===== config.mk =====
export PLATFORM = asap7
export DESIGN_NAME = mem_port_arbiter
export DESIGN_NICKNAME = d
export VERILOG_FILES = /design/src/rtl/mem_port_arbiter.sv
export SDC_FILE = /design/constraint.sdc
export NUM_CORES = 1
export LEC_CHECK = 0
export BUFFER_PORTS_ARGS = -buffer_cell BUFx4_ASAP7_75t_R
export CAP_MARGIN = 20
export CORE_ASPECT_RATIO = 0.8
export CORE_MARGIN = 2
export CORE_UTILIZATION = 40
export CORNER = TC
export DETAILED_ROUTE_END_ITERATION = 16
export GPL_TIMING_DRIVEN = 0
export PLACE_DENSITY_LB_ADDON = 0.08
export SETUP_SLACK_MARGIN = 40.0
export SYNTH_ARGS = -nofsm -noshare
export SYNTH_HDL_FRONTEND = slang
export SYNTH_SLANG_ARGS = --single-unit

===== constraint.sdc =====
# times in ps, capacitances in fF
create_clock -name clock -period 540 [get_ports clock]
set_clock_uncertainty 10 [all_clocks]
set_input_delay 27 -clock clock [delete_from_list [all_inputs] [get_ports clock]]
set_output_delay 27 -clock clock [all_outputs]
set_load 2 [all_outputs]

===== src/rtl/mem_port_arbiter.sv =====
// mem_port_arbiter: arbitrates the single data-memory port between a write
// buffer of retired stores and load-miss requests, and tracks outstanding
// loads by memory tag so completions return to the right LQ entry.
// Ports: clock/reset (sync, active-high); store_* push into the write buffer
// (wb_full/wb_empty/wb_overflow report its state); ld_req_* request a load and
// ld_req_ack reports acceptance; proc2mem_* drive the memory port and
// mem2proc_* carry the accept tag and returning data; ld_done_* is the
// registered completion to the LQ; branch_recovery squashes in-flight loads.
module mem_port_arbiter #(
  parameter int WB_DEPTH     = 4,
  parameter int DRAIN_THRESH = 3
) (
  input  logic        clock,
  input  logic        reset,
  input  logic        branch_recovery,
  input  logic        store_request,
  input  logic [63:0] store_retire_addr,
  input  logic [63:0] store_retire_data,
  output logic        wb_full,
  output logic        wb_empty,
  output logic        wb_overflow,
  input  logic        ld_req_valid,
  input  logic [63:0] ld_req_addr,
  input  logic [4:0]  ld_req_lq_idx,
  output logic        ld_req_ack,
  output logic [1:0]  proc2mem_command,
  output logic [63:0] proc2mem_addr,
  output logic [63:0] proc2mem_data,
  input  logic [3:0]  mem2proc_response,
  input  logic [63:0] mem2proc_data,
  input  logic [3:0]  mem2proc_tag,
  output logic        ld_done_valid,
  output logic [4:0]  ld_done_lq_idx,
  output logic [63:0] ld_done_data
);

  localparam int PW = (WB_DEPTH > 1) ? $clog2(WB_DEPTH) : 1;
  localparam logic [1:0] CMD_NONE  = 2'd0;
  localparam logic [1:0] CMD_LOAD  = 2'd1;
  localparam logic [1:0] CMD_STORE = 2'd2;

  // Write buffer
  logic [63:0] wb_addr_q [WB_DEPTH];
  logic [63:0] wb_addr_d [WB_DEPTH];
  logic [63:0] wb_data_q [WB_DEPTH];
  logic [63:0] wb_data_d [WB_DEPTH];
  logic [PW-1:0] head_q, head_d, tail_q, tail_d;
  logic [PW:0]   count_q, count_d;

  // Outstanding-load table, indexed by memory tag (entry 0 unused)
  logic [15:0] tbl_valid_q, tbl_valid_d;
  logic [15:0] tbl_sq_q, tbl_sq_d;
  logic [4:0]  tbl_idx_q [16];
  logic [4:0]  tbl_idx_d [16];

  logic        ld_done_valid_q, ld_done_valid_d;
  logic [4:0]  ld_done_lq_idx_q, ld_done_lq_idx_d;
  logic [63:0] ld_done_data_q, ld_done_data_d;
  logic        wb_overflow_q, wb_overflow_d;

  logic hazard, store_sel, load_sel, accept, pop, push;
  logic [PW-1:0] off;

  assign wb_full  = (count_q == (PW+1)'(WB_DEPTH));
  assign wb_empty = (count_q == '0);
  assign accept   = (mem2proc_response != 4'd0);

  // A load aliases a store if they share a doubleword. Slot i is live when
  // its distance from head (mod depth) is below the occupancy.
  always_comb begin
    off    = '0;
    hazard = store_request && (store_retire_addr[63:3] == ld_req_addr[63:3]);
    for (int i = 0; i < WB_DEPTH; i++) begin
      off = PW'(i) - head_q;
      if (({1'b0, off} < count_q) && (wb_addr_q[i][63:3] == ld_req_addr[63:3]))
        hazard = 1'b1;
    end
  end

  assign store_sel = !wb_empty &&
                     ((count_q >= (PW+1)'(DRAIN_THRESH)) || !ld_req_valid || hazard);
  assign load_sel  = ld_req_valid && !store_sel && !hazard;
  assign pop       = store_sel && accept;
  // A full buffer still takes a push when the head leaves the same cycle.
  assign push      = store_request && (!wb_full || pop);

  always_comb begin
    proc2mem_command = CMD_NONE;
    proc2mem_addr    = '0;
    proc2mem_data    = '0;
    ld_req_ack       = 1'b0;
    if (store_sel) begin
      proc2mem_command = CMD_STORE;
      proc2mem_addr    = wb_addr_q[head_q];
      proc2mem_data    = wb_data_q[head_q];
    end else if (load_sel) begin
      proc2mem_command = CMD_LOAD;
      proc2mem_addr    = ld_req_addr;
      ld_req_ack       = accept;
    end
  end

  always_comb begin
    wb_addr_d        = wb_addr_q;
    wb_data_d        = wb_data_q;
    head_d           = head_q;
    tail_d           = tail_q;
    count_d          = count_q;
    wb_overflow_d    = store_request && wb_full && !pop;
    tbl_valid_d      = tbl_valid_q;
    tbl_sq_d         = tbl_sq_q;
    tbl_idx_d        = tbl_idx_q;
    ld_done_valid_d  = 1'b0;
    ld_done_lq_idx_d = ld_done_lq_idx_q;
    ld_done_data_d   = ld_done_data_q;

    if (pop) head_d = head_q + 1'b1;
    if (push) begin
      wb_addr_d[tail_q] = store_retire_addr;
      wb_data_d[tail_q] = store_retire_data;
      tail_d            = tail_q + 1'b1;
    end
    case ({push, pop})
      2'b10:   count_d = count_q + 1'b1;
      2'b01:   count_d = count_q - 1'b1;
      default: count_d = count_q;
    endcase

    // Completion reads the pre-update entry, so an allocation to the same
    // tag this cycle is applied afterwards and survives.
    if ((mem2proc_tag != 4'd0) && tbl_valid_q[mem2proc_tag]) begin
      tbl_valid_d[mem2proc_tag] = 1'b0;
      if (!tbl_sq_q[mem2proc_tag]) begin
        ld_done_valid_d  = 1'b1;
        ld_done_lq_idx_d = tbl_idx_q[mem2proc_tag];
        ld_done_data_d   = mem2proc_data;
      end
    end
    if (branch_recovery) tbl_sq_d = tbl_sq_d | tbl_valid_d;
    if (load_sel && accept) begin
      tbl_valid_d[mem2proc_response] = 1'b1;
      tbl_sq_d[mem2proc_response]    = branch_recovery;
      tbl_idx_d[mem2proc_response]   = ld_req_lq_idx;
    end
  end

  always_ff @(posedge clock) begin
    if (reset) begin
      head_q           <= '0;
      tail_q           <= '0;
      count_q          <= '0;
      tbl_valid_q      <= '0;
      tbl_sq_q         <= '0;
      ld_done_valid_q  <= 1'b0;
      ld_done_lq_idx_q <= '0;
      ld_done_data_q   <= '0;
      wb_overflow_q    <= 1'b0;
    end else begin
      head_q           <= head_d;
      tail_q           <= tail_d;
      count_q          <= count_d;
      tbl_valid_q      <= tbl_valid_d;
      tbl_sq_q         <= tbl_sq_d;
      ld_done_valid_q  <= ld_done_valid_d;
      ld_done_lq_idx_q <= ld_done_lq_idx_d;
      ld_done_data_q   <= ld_done_data_d;
      wb_overflow_q    <= wb_overflow_d;
    end
  end

  // Payload storage needs no reset: liveness comes from count/valid.
  always_ff @(posedge clock) begin
    wb_addr_q <= wb_addr_d;
    wb_data_q <= wb_data_d;
    tbl_idx_q <= tbl_idx_d;
  end

  assign ld_done_valid  = ld_done_valid_q;
  assign ld_done_lq_idx = ld_done_lq_idx_q;
  assign ld_done_data   = ld_done_data_q;
  assign wb_overflow    = wb_overflow_q;

endmodule

======== Yosys cells after proc, flatten, opt, wreduce, memory -nomap -nowiden ========
Cells that the tools add are included.
cells by class
  add/sub/neg operators ................... 8
  reductions and logical operators ........ 33
  mux-type cells .......................... 42
  $lt $le $gt $ge ......................... 15
  eq/ne operators ......................... 8
  bitwise operators ....................... 10
operator list
  kind                                                                                 number
  256-bit bitwise mux                                                                  2
  64-bit 2-to-1 mux                                                                    8
  61-bit equality test                                                                 5
  64-bit binary-select mux with 2-bit select                                           2
  64-bit demux with 2-bit select                                                       1
  80-bit bitwise mux                                                                   1
  16-bit 2-to-1 mux                                                                    4
  16-bit bitwise OR                                                                    2
  5-bit binary-select mux with 4-bit select                                            1
  5-bit demux with 4-bit select                                                        1
  1-bit logical AND                                                                    18
  16-bit AND                                                                           1
  16-bit bitwise mux                                                                   1
  16-bit NOT                                                                           1
  5-bit 2-to-1 mux                                                                     3
  2-bit by 3-bit less-than comparator with 1-bit output                                4
  1-bit 2-to-1 mux                                                                     12
  5-bit greater-or-equal comparator, second input constant                             2
  4-bit by 5-bit less-than comparator with 1-bit output, second input constant         2
  4-bit NOT with 5-bit output                                                          2
  1-bit binary-select mux with 4-bit select                                            2
  1-bit demux with 4-bit select                                                        2
  4-bit by 1-bit greater-or-equal comparator with 1-bit output, second input constant  2
  4-bit nonzero test                                                                   2
  other kinds (22)                                                                     35
storage, ports and cells
  register bits ........................... 702
  output and inout port bits .............. 204
  input port bits ......................... 274
  logic and storage cells ................. 149

======== Depth between registers and ports, before layout ========
Gate-level depths: netlist of the first run.
  depth in word-level cells ............... 14
  gate-level depth with buffers ........... 13
  mapped depth without buffers ............ 9

======== Worst setup path before layout of the first run ========
Ideal clock, no wire load.
  path type ............................... register to output
  start point ............................. register wb_addr_q[200] (netlist name)
  end point ............................... output port proc2mem_data[14]
  required time ........................... 503.0 ps
  buffers on the path ..................... 2
  cell stages (with the launch flop) ...... 12
  path slack .............................. 89.2 ps
  arrival time ............................ 413.8 ps
  cells stage by stage .................... DFFHQNx1 -> XOR2x2 -> AND4x1 -> AND5x1 -> AND5x1 -> AND4x1 -> AOI211x1 -> NAND2x2 -> AND2x2 -> BUFx2 -> BUFx2 -> OA21x2
on the way
  word-level cells in the longest chain between the ends .. 9
RTL lines
  item                            line  text
  start: declaration              43    logic [63:0] wb_addr_q [WB_DEPTH];
  start signal: assignment        173   wb_addr_q <= wb_addr_d;
  61-bit equality test            75    if (({1'b0, off} < count_q) && (wb_addr_q[i][63:3] == ld_req_addr[63:3]))
  1-bit logical AND               75
  1-bit 2-to-1 mux (4 in series)  75
  1-bit logical OR                81    ((count_q >= (PW+1)'(DRAIN_THRESH)) || !ld_req_valid || hazard);
  1-bit logical AND               80    assign store_sel = !wb_empty &&
  64-bit 2-to-1 mux               92    if (store_sel) begin
  end: declaration                28    output logic [63:0] proc2mem_data,
Every way passes these cells.

======== Worst setup path after layout of the first run ========
  start point ............................. register wb_addr_q[216] (netlist name)
  end point ............................... output port proc2mem_addr[33]
on the way
  word-level cells in the longest chain between the ends .. 13
  elaborated cells between the ends (all ways) .. 14
  classes of those cells .................. eq/ne: 1; mux: 6; reduce/logical: 7
RTL lines
  item                              line  text
  61-bit equality test *            75
  1-bit logical AND *               75
  1-bit 2-to-1 mux * (4 in series)  75
  1-bit logical OR                  81
  1-bit logical AND                 80
  1-bit logical NOT                 82    assign load_sel = ld_req_valid && !store_sel && !hazard;
  1-bit logical AND (2 in series)   82
  64-bit 2-to-1 mux                 96    end else if (load_sel) begin
  64-bit 2-to-1 mux *               92
  end: declaration                  27    output logic [63:0] proc2mem_addr,
Every way passes the cells marked *; elsewhere a longest branch is shown, timed or not.

==> impl_metrics.toml, run 1 <==
[power_and_ir_drop]
seqPwrFrac_pct = 33.4
peakVddDrop_v = 0.00390
power_leakage_nw = 745
comb_power_share_pct = 50.9
p_int_mw = 6.23
powerDensity_nw_per_um2 = 12700
clkPwrFrac_pct = 15.7
power_switching_mw = 3.59
p_total_mw = 9.81
swShare_pct = 36.6

[placed_design]
port-buffer-count = 410
dp_slack_ps = -68.2
gp_congestion = 0.676
dp_hpwl_um = 16900
dp.cells = 5238

[drt]
vias = 50709
routed_via_density = 8.44
drt_iter0_markers = 877
ant_nets = 0
drtPass1Iterations = 4
wire_per_inst_um = 3.85
routed_wl_um = 23200
drcViolationCount = 0

[sta]
final.setup.worst_slack_ps = -72.9
tightest_slew_ps = 108
maxSlewHeadroom_pct = 66.2
max_freq_ghz = 1.63
post-route-period-util_pct = 114
fin_crit_ps = 613
fin_hold_ws_ps = 9.02
drv_slew = 0
final-setup-viol-count = 517
rsz0062_at_grt = "true"
hold_violations = 0

[cells_and_area]
fin_util_pct = 50.5
nNetsFinal = 5931
fillCellCount = 8013
drive_gt1_share_pct = 56.8
fin_cells = 6011
antenna_cells = 0
syn2layout_area_growth_pct = 25.4

[floorplan]
die_h_um = 39.0
std_cell_rows = 129
ios = 478
initial_core_util_pct = 40.3
die_w_um = 47.8
fp.dieArea_um2 = 1870
core_area_um2 = 1520

[yosys]
synth_cell_types = 39
netlist_instances = 4505
yosysMostFrequentCell = "DFFHQNx1"
ys.flop_type = "DFFHQNx1"
syn-num-nets = 4779
ys_warn_count = 2
synthArstFlopShare_pct = 0
yosysTopAreaCellShare_pct = 33.0
yosys-top-cells-count = "DFFHQNx1 (695), INVx1 (627), OA211x2 (551), OA21x2 (358), BUFx2 (350)"
synth.area.top_cells = "DFFHQNx1 (33%), OA211x2 (10%), AO211x2 (9.7%)"
ys_ff_latch = 695
syn_avg_cell_area_um2 = 0.136
synth_largest_area_cell = "DFFHQNx1"
ys_seq_area_share_pct = 33.0
synth_area_um2 = 614

[run_status]
outcome = "complete, but fails checks"
violations = "setup timing"

[global_routing]
grt.busiest_layer = "M2"
track_usage_pct = 13.9
grt_pass1_wl_um = 30600
grt_use_m3_pct = 27.2
grt_max_degree = 24
gr-usage-m4_pct = 4.89
grt_overflow = 0
grt_pass1_vias = 42793
use_m2_pct = 32.1

[clock_network]
clkLatencyLatePin_ps = 95
cts_buffers = 42
cts.sinks = 695
cts_tree = "built"
ctsHtreeMaxLevel = 2
cts_root_buffer = "BUFx16f"
clockBufferDepth = 3
cts.clk_slew.worst_paths_ps = 21

[worst_setup_path]
cp_max_fo = 8
setup.worst_path.end_class = "output pin"
crit_arrival_ps = 576
cp.required_ps = 503
path_class = "reg2out"
r2r_start = "wb_addr_q[216]"
worstSetupStartpointType = "flop"
reg2reg_to = "wb_data_q[195]"
r2r_cells = 15
r2r_slack_ps = -20

[hold_path]
hold_start = "mem2proc_response[0]"
hold_end = "tbl_idx_q[55]"
holdPathStages = 5
min_path_type = "in2reg"

[job]
cap_viol_max_count = 0
-- registers in the layout, indices dropped and copies added, names as in the netlist --
| name | count |
|---|---|
| wb_addr_q | 256 |
| wb_data_q | 256 |
| tbl_idx_q | 75 |
| ld_done_data | 64 |
| tbl_sq_q | 15 |
| tbl_valid_q | 15 |
| ld_done_lq_idx | 5 |
| count_q | 3 |
| head_q | 2 |
| tail_q | 2 |
| ld_done_valid | 1 |
| wb_overflow | 1 |
-- how the worst max path moves through the flow --
stage              startpoint                 to  slack [ps]  cells after the start
2_1_floorplan  wb_addr_q[200]  proc2mem_data[14]          89                     11
3_5_place_dp        head_q[1]  proc2mem_addr[22]         -68                     13
4_1_cts        wb_addr_q[115]  proc2mem_addr[22]         -66                     12
5_1_grt        wb_addr_q[254]  proc2mem_addr[29]         -74                     12
3_3_place_gp        head_q[1]  proc2mem_addr[33]         -71                     13
6_report       wb_addr_q[216]  proc2mem_addr[33]         -73                     12
-- timing repair --
item	4_1_cts	5_1_grt
gates cloned	13	43
hold buffers	558	0
hold endpoints to repair	665	0
resized for setup	345	304
endpoints found under the setup margin	738	742
pin swaps	21	14
setup buffers	29	55
-- routing by layer --
| layer | vias to the layer above | wire length, µm | share of wire (%) |
|---|---|---|---|
| M1 | 17909 | - | - |
| M6 | 0 | 5 | 0.022 |
| M4 | 618 | 2470 | 11 |
| M3 | 3436 | 10600 | 46 |
| M2 | 28734 | 9010 | 39 |
| M5 | 12 | 1120 | 4.8 |
| M7 | - | 0 | 0 |
-- final cells by class --
cell class                      count  area (µm²)  area share, %
Clock buffer                       66        22.4           2.91
Sequential cell                   695         203           26.3
Buffer                            475        51.8           6.72
Multi-Input combinational cell   2708         345           44.9
Clock inverter                      9        1.06          0.138
Inverter                          627        27.5           3.57
Timing Repair Buffer             1108         110           14.3
Tap cell                          323        9.42           1.22
-- cells in the final DEF (no fill, tap or decap), drive strengths merged, types with 25 or more instances in the layout --
cell,synthesis,final
BUF,475,1649
DFFHQN,695,695
INV,627,635
OA211,551,551
OA21,358,358
NAND2,310,310
XOR2,261,261
AOI21,260,260
AO211,256,256
OAI21,138,138
AOI211,135,135
AO21,94,94
OR2,87,87
AND4,53,53
AND2,36,36
AND5,25,25
-- metrics by stage --
step	instance area, µm²	setup TNS (ps)
5_1_grt	770	-11710
6_report	770	-11255
3_3_place_gp	665	-7760
3_5_place_dp	665	-7535
4_1_cts	745	-7431
2_1_floorplan	614	0
-- cell families after synthesis --
group | synth area share (%)
flip-flops | 33.0
buffers and inverters | 10.9
adder cells (fa/ha/maj) | 0.0427
XOR/XNOR | 7.12
AND/OR/NAND/NOR | 8.48
AO/OA/AOI/OAI | 40.5
-- power groups by stage --
stage | registers, mW | logic, mW | clock network (mW)
after floorplan | 3.25 | 3.18 | 0
after global placement | 3.34 | 4.22 | 0
after detailed placement | 3.34 | 4.23 | 0
after CTS | 3.28 | 4.57 | 1.54
after global routing | 3.31 | 5.13 | 1.59
final | 3.28 | 4.99 | 1.54
-- worst max-delay path: stages, from the launching register on --
cell,delay (ps)
DFFHQNx1,65
XOR2x2,40
AND4x2,45
AND5x2,41
AND4x1,34
AND4x1,33
AOI211x1,27
NAND2x2,49
BUFx12f,31
BUFx12f,26
OA211x2,26
AO21x1,22
BUFx4f,22
(Power assumes the default switching activity.)
==> run 2: changes to the inputs <==
--- a/config.mk
+++ b/config.mk
@@ -13,7 +13,7 @@
 export CORNER = TC
 export DETAILED_ROUTE_END_ITERATION = 16
 export GPL_TIMING_DRIVEN = 0
-export PLACE_DENSITY_LB_ADDON = 0.08
+export PLACE_DENSITY_LB_ADDON = 0.12
 export SETUP_SLACK_MARGIN = 40.0
 export SYNTH_ARGS = -nofsm -noshare
 export SYNTH_HDL_FRONTEND = slang
==> impl_metrics.toml, run 2 (synthesis results as in run 1) <==
[run_status]
outcome = "complete, but fails checks"
violations = "setup timing"

[worst_setup_path]
crit_arrival_ps = 583
cp_slowest_cell = "DFFHQNx1"
cp_max_fo = 7
worstSetupStartpointType = "flop"
path_class = "reg2out"
setup.worst_path.end_class = "output pin"
path_cells = "XOR2x2 > AND4x1 > AND5x1 > AND5x1 > AND4x1 > AOI211x1 > NAND2x2 > BUFx3 > BUFx12f > BUFx12f > OA211x2 > AO21x1 > BUFx4f"
cp.required_ps = 503
cp_slowest_stage_delay_ps = 58

[cells_and_area]
nNetsFinal = 5961
syn2layout_area_growth_pct = 26.1
final_cell_mix = "BUFx2 (882), DFFHQNx1 (694), INVx1 (625)"
final_common_cell = "BUFx2"
largestRegisters = "wb_addr_q (256), wb_data_q (256), tbl_idx_q (75)"
drive_gt1_share_pct = 57.1
antenna_cells = 0
fin_area_um2 = 774

[sta]
hold_violations = 0
final-setup-viol-count = 361
rsz0062_at_grt = "true"
post-route-period-util_pct = 115
maxSlewHeadroom_pct = 65.6
final.setup.worst_slack_ps = -80.4
tightest_slew_ps = 110
fin_crit_ps = 620
fin_tns_setup_ps = -11344
drv_slew = 0
max_freq_ghz = 1.61

[power_and_ir_drop]
power_leakage_nw = 753
powerDensity_nw_per_um2 = 12700
peakVddDrop_v = 0.00373
p_total_mw = 9.80

[placed_design]
place_area_um2 = 665
gp_congestion = 0.709
dp_slack_ps = -74.4
dp_hpwl_um = 16700
port-buffer-count = 410

[floorplan]
std_cell_rows = 129
die_w_um = 47.8
initial_core_util_pct = 40.3
core_area_um2 = 1520
ios = 478
fp.dieArea_um2 = 1870
die_h_um = 39.0

[drt]
routed_wl_um = 23000
drt_iter0_markers = 1067
drcViolationCount = 0
routed_via_density = 8.47
drtPass1Iterations = 4
ant_nets = 0
wire_per_inst_um = 3.81
vias = 51190

[global_routing]
grt_pass1_vias = 43021
grt_max_degree = 24
grt_pass1_wl_um = 30400
track_usage_pct = 13.8
grt_overflow = 0

[clock_network]
cts_buffers = 42
cts_root_buffer = "BUFx16f"
cts_tree = "built"
cts.clk_slew.worst_paths_ps = 20
cts.sinks = 695
clkLatencyLatePin_ps = 94
clockBufferDepth = 3
ctsHtreeMaxLevel = 2

[job]
cap_viol_max_count = 0

[hold_path]
min_path_type = "in2reg"
## run 2: cell types whose count changed in the layout (fill, tap and decap cells not counted), moves of 7 or more
cell and delta:
BUFx12f +9, BUFx3 +17, BUFx4 -7, BUFx4f +17
BUFx6f -7
## run 2: area by class of cell
type	count	area, µm²
Multi-Input combinational cell	2708	345
Tap cell	323	9.42
Buffer	475	53.1
Clock inverter	10	1.34
Fill cell	7866	749
Sequential cell	695	203
Clock buffer	67	22.8
Inverter	627	27.5
Timing Repair Buffer	1138	112
## run 2: layer usage
layer	vias up	GRT usage [%]	wire (µm)
M1	17975	-	-
M2	28723	31.3	8740
M3	3790	26.8	10500
M4	680	5.39	2650
M5	22	3.93	1100
M6	0	0.0821	62
M7	-	0	0
## run 2: through the flow
stage | std cells | util, % | hold WS, ps
after detailed placement | 5238 | 43.7 | 43.0
after CTS | 5930 | 48.9 | 0.118
after global routing | 6043 | 50.8 | 5.20
final | 6043 | 50.8 | 11.5
after floorplan | 4505 | - | 24.2
after global placement | 5238 | 43.7 | 42.4
## run 2: final timing paths
path                                     start                end  slack (ps)  cells after the start
worst min-delay path             store_request        wb_overflow          12                      4
worst max register to register  wb_addr_q[111]      wb_addr_q[93]         -25                     16
worst max-delay path            wb_addr_q[229]  proc2mem_addr[22]         -80                     13
worst min register to register  wb_data_q[142]     wb_data_q[142]          43                      1
## run 2: what timing repair did
action	in CTS	in global routing
pin swaps	16	34
resized for setup	293	395
hold buffers	567	0
setup endpoints to repair	747	746
setup buffers	36	68
cloned	12	45
endpoints found under the hold margin	663	0
## run 2: power by group
group	total (mW)	switching, mW	internal (mW)
combinational	4.97	2.40	2.57
clock	1.56	0.610	0.945
sequential	3.28	0.568	2.71
## run 2: worst max-delay path: cells and delay by family (launching register included)
family	cells	cell delay, ps
compound gates	3	77
buf+inv	4	96
simple gates	5	194
flops	1	58
xor+xnor	1	43
==> run 3: changes to the inputs <==
--- a/config.mk
+++ b/config.mk
@@ -7,6 +7,8 @@
 export LEC_CHECK = 0
 export BUFFER_PORTS_ARGS = -buffer_cell BUFx4_ASAP7_75t_R
 export CAP_MARGIN = 20
+export CELL_PAD_IN_SITES_DETAIL_PLACEMENT = 0
+export CELL_PAD_IN_SITES_GLOBAL_PLACEMENT = 2
 export CORE_ASPECT_RATIO = 0.8
 export CORE_MARGIN = 2
 export CORE_UTILIZATION = 40
@@ -15,6 +17,7 @@
 export GPL_TIMING_DRIVEN = 0
 export PLACE_DENSITY_LB_ADDON = 0.12
 export SETUP_SLACK_MARGIN = 40.0
+export SKIP_LAST_GASP = 1
 export SYNTH_ARGS = -nofsm -noshare
 export SYNTH_HDL_FRONTEND = slang
 export SYNTH_SLANG_ARGS = --single-unit
==> impl_metrics.toml, run 3 (synthesis results as in run 1) <==
[run_status]
outcome = "complete, but fails checks"
violations = "setup timing"

[worst_setup_path]
setup.worst_path.end_class = "output pin"
cp_slowest_cell = "DFFHQNx1"
crit_arrival_ps = 582
worstSetupStartpointType = "flop"
crit_buf_inv = 6
cp.required_ps = 503
cp_slowest_stage_delay_ps = 67
path_cells = "XOR2x2 > AND4x1 > AND5x1 > AND5x1 > AND4x1 > AOI211x1 > NAND2x2 > BUFx6f > INVx4 > BUFx12f > BUFx12f > BUFx12f > AO21x1 > BUFx4f"
path_class = "reg2out"
critPathMostFrequentCell = "BUFx12f"
crit_family = "simple AND/OR/NAND/NOR gates"
cp_max_fo = 7

[global_routing]
grt_pass1_vias = 42764
grt_overflow = 0
grt_max_degree = 24
track_usage_pct = 14.2
grt_pass1_wl_um = 31200

[cells_and_area]
largestRegisters = "wb_addr_q (256), wb_data_q (256), tbl_idx_q (75)"
final_cell_mix = "BUFx2 (924), DFFHQNx1 (695), INVx1 (625)"
fillCellCount = 8052
antenna_cells = 0
syn2layout_area_growth_pct = 24.7
final_common_cell = "BUFx2"
nNetsFinal = 5951
drive_gt1_share_pct = 57.0
fin_cells = 6030

[drt]
drtPass1Iterations = 5
routed_via_density = 8.50
drt_iter0_markers = 1121
wire_per_inst_um = 3.90
ant_nets = 0
vias = 51265
routed_wl_um = 23500
drcViolationCount = 0

[sta]
hold_violations = 0
rsz0062_at_grt = "true"
drv_slew = 0
fin_crit_ps = 619
fin_tns_setup_ps = -11737
maxSlewHeadroom_pct = 65.4
final-setup-viol-count = 447
max_freq_ghz = 1.62
tightest_slew_ps = 111
fin_hold_ws_ps = 11.2
post-route-period-util_pct = 115
final.setup.worst_slack_ps = -78.6

[placed_design]
dp_hpwl_um = 17200
gp_congestion = 0.698
dp.cells = 5238
port-buffer-count = 410

[clock_network]
clkLatencyLatePin_ps = 96
cts.clk_slew.worst_paths_ps = 16
cts.sinks = 695
cts_tree = "built"
ctsHtreeMaxLevel = 2
cts_buffers = 42
clockBufferDepth = 3
cts_root_buffer = "BUFx16f"

[hold_path]
min_path_type = "in2reg"

[power_and_ir_drop]
powerDensity_nw_per_um2 = 12700
p_total_mw = 9.69
peakVddDrop_v = 0.00424
power_leakage_nw = 728

[floorplan]
core_area_um2 = 1520
ios = 478
die_w_um = 47.8
std_cell_rows = 129
fp.dieArea_um2 = 1870
die_h_um = 39.0
initial_core_util_pct = 40.3

[job]
cap_viol_max_count = 0
[run 3: changes by cell type in the layout (fill, tap and decap cells not counted), moves of 3 or more]
cell,previous run,this run
BUFx3,105,98
INVx3,6,3
OR2x6,0,8
BUFx12f,132,109
BUFx2,882,924
INVx5,0,5
BUFx6f,132,73
OR2x2,87,79
BUFx10,10,3
BUFx4f,74,61
BUFx4,298,351
INVx6,3,0
[run 3: layout make-up]
cell class / instances / area [µm²] / share of cell area [%]
multi-input combinational: 2708 / 346 / 45.2
sequential: 695 / 203 / 26.5
buffer: 475 / 50.0 / 6.53
timing repair buffer: 1128 / 107 / 14.0
tap: 323 / 9.42 / 1.23
inverter: 627 / 27.5 / 3.59
clock inverter: 9 / 0.875 / 0.114
clock buffer: 65 / 21.9 / 2.87
[run 3: stage by stage]
step | utilization (%) | setup slack [ps] | area [µm²]
2_1_floorplan | - | 89.2 | 614
3_3_place_gp | 43.7 | -81.6 | 665
3_5_place_dp | 43.7 | -79.3 | 665
4_1_cts | 48.7 | -80.8 | 743
5_1_grt | 50.3 | -90.9 | 766
6_report | 50.3 | -78.6 | 766
[run 3: worst reg2reg max path, stage by stage (launching register included)]
cell	delay [ps]
DFFHQNx1	67
XOR2x2	43
AND4x1	30
AND5x1	42
AND5x1	45
AND4x1	36
AOI211x1	29
BUFx3	40
BUFx3	19
AOI211x1	22
BUFx3	26
OAI21x1	17
BUFx6f	28
BUFx12f	26
BUFx3	37
AOI21x1	21
[run 3: worst paths after layout]
kind / startpoint / to / slack, ps / depth (start not counted)
max: wb_addr_q[196] / proc2mem_addr[22] / -79 / 14
min: mem2proc_response[3] / tbl_idx_q[58] / 11 / 5
max reg2reg: wb_addr_q[196] / wb_data_q[176] / -17 / 15
min reg2reg: wb_data_q[175] / wb_data_q[175] / 42 / 1
[run 3: power by group]
group	leakage (nW)	internal (mW)	total (mW)	switching (mW)
Sequential	158	2.71	3.28	0.567
Clock	36.0	0.908	1.51	0.605
Combinational	534	2.51	4.91	2.40
[run 3: per-layer routing]
metal / part of all wire [%] / wire [µm] / track usage, %
M2: 39 / 9260 / 33.1
M3: 46 / 10700 / 27.5
M4: 11 / 2540 / 5.30
M5: 4.2 / 976 / 3.60
M6: 0.017 / 4 / 0
M7: 0.021 / 5 / 0
[run 3: timing repair]
| item | CTS | global route |
|---|---|---|
| resized for setup | 194 | 308 |
| gates cloned | 10 | 34 |
| pin swaps | 15 | 14 |
| endpoints found under the setup margin | 741 | 745 |
| hold buffers | 596 | 0 |
| hold endpoints to repair | 666 | 0 |
| setup buffers | 29 | 49 |
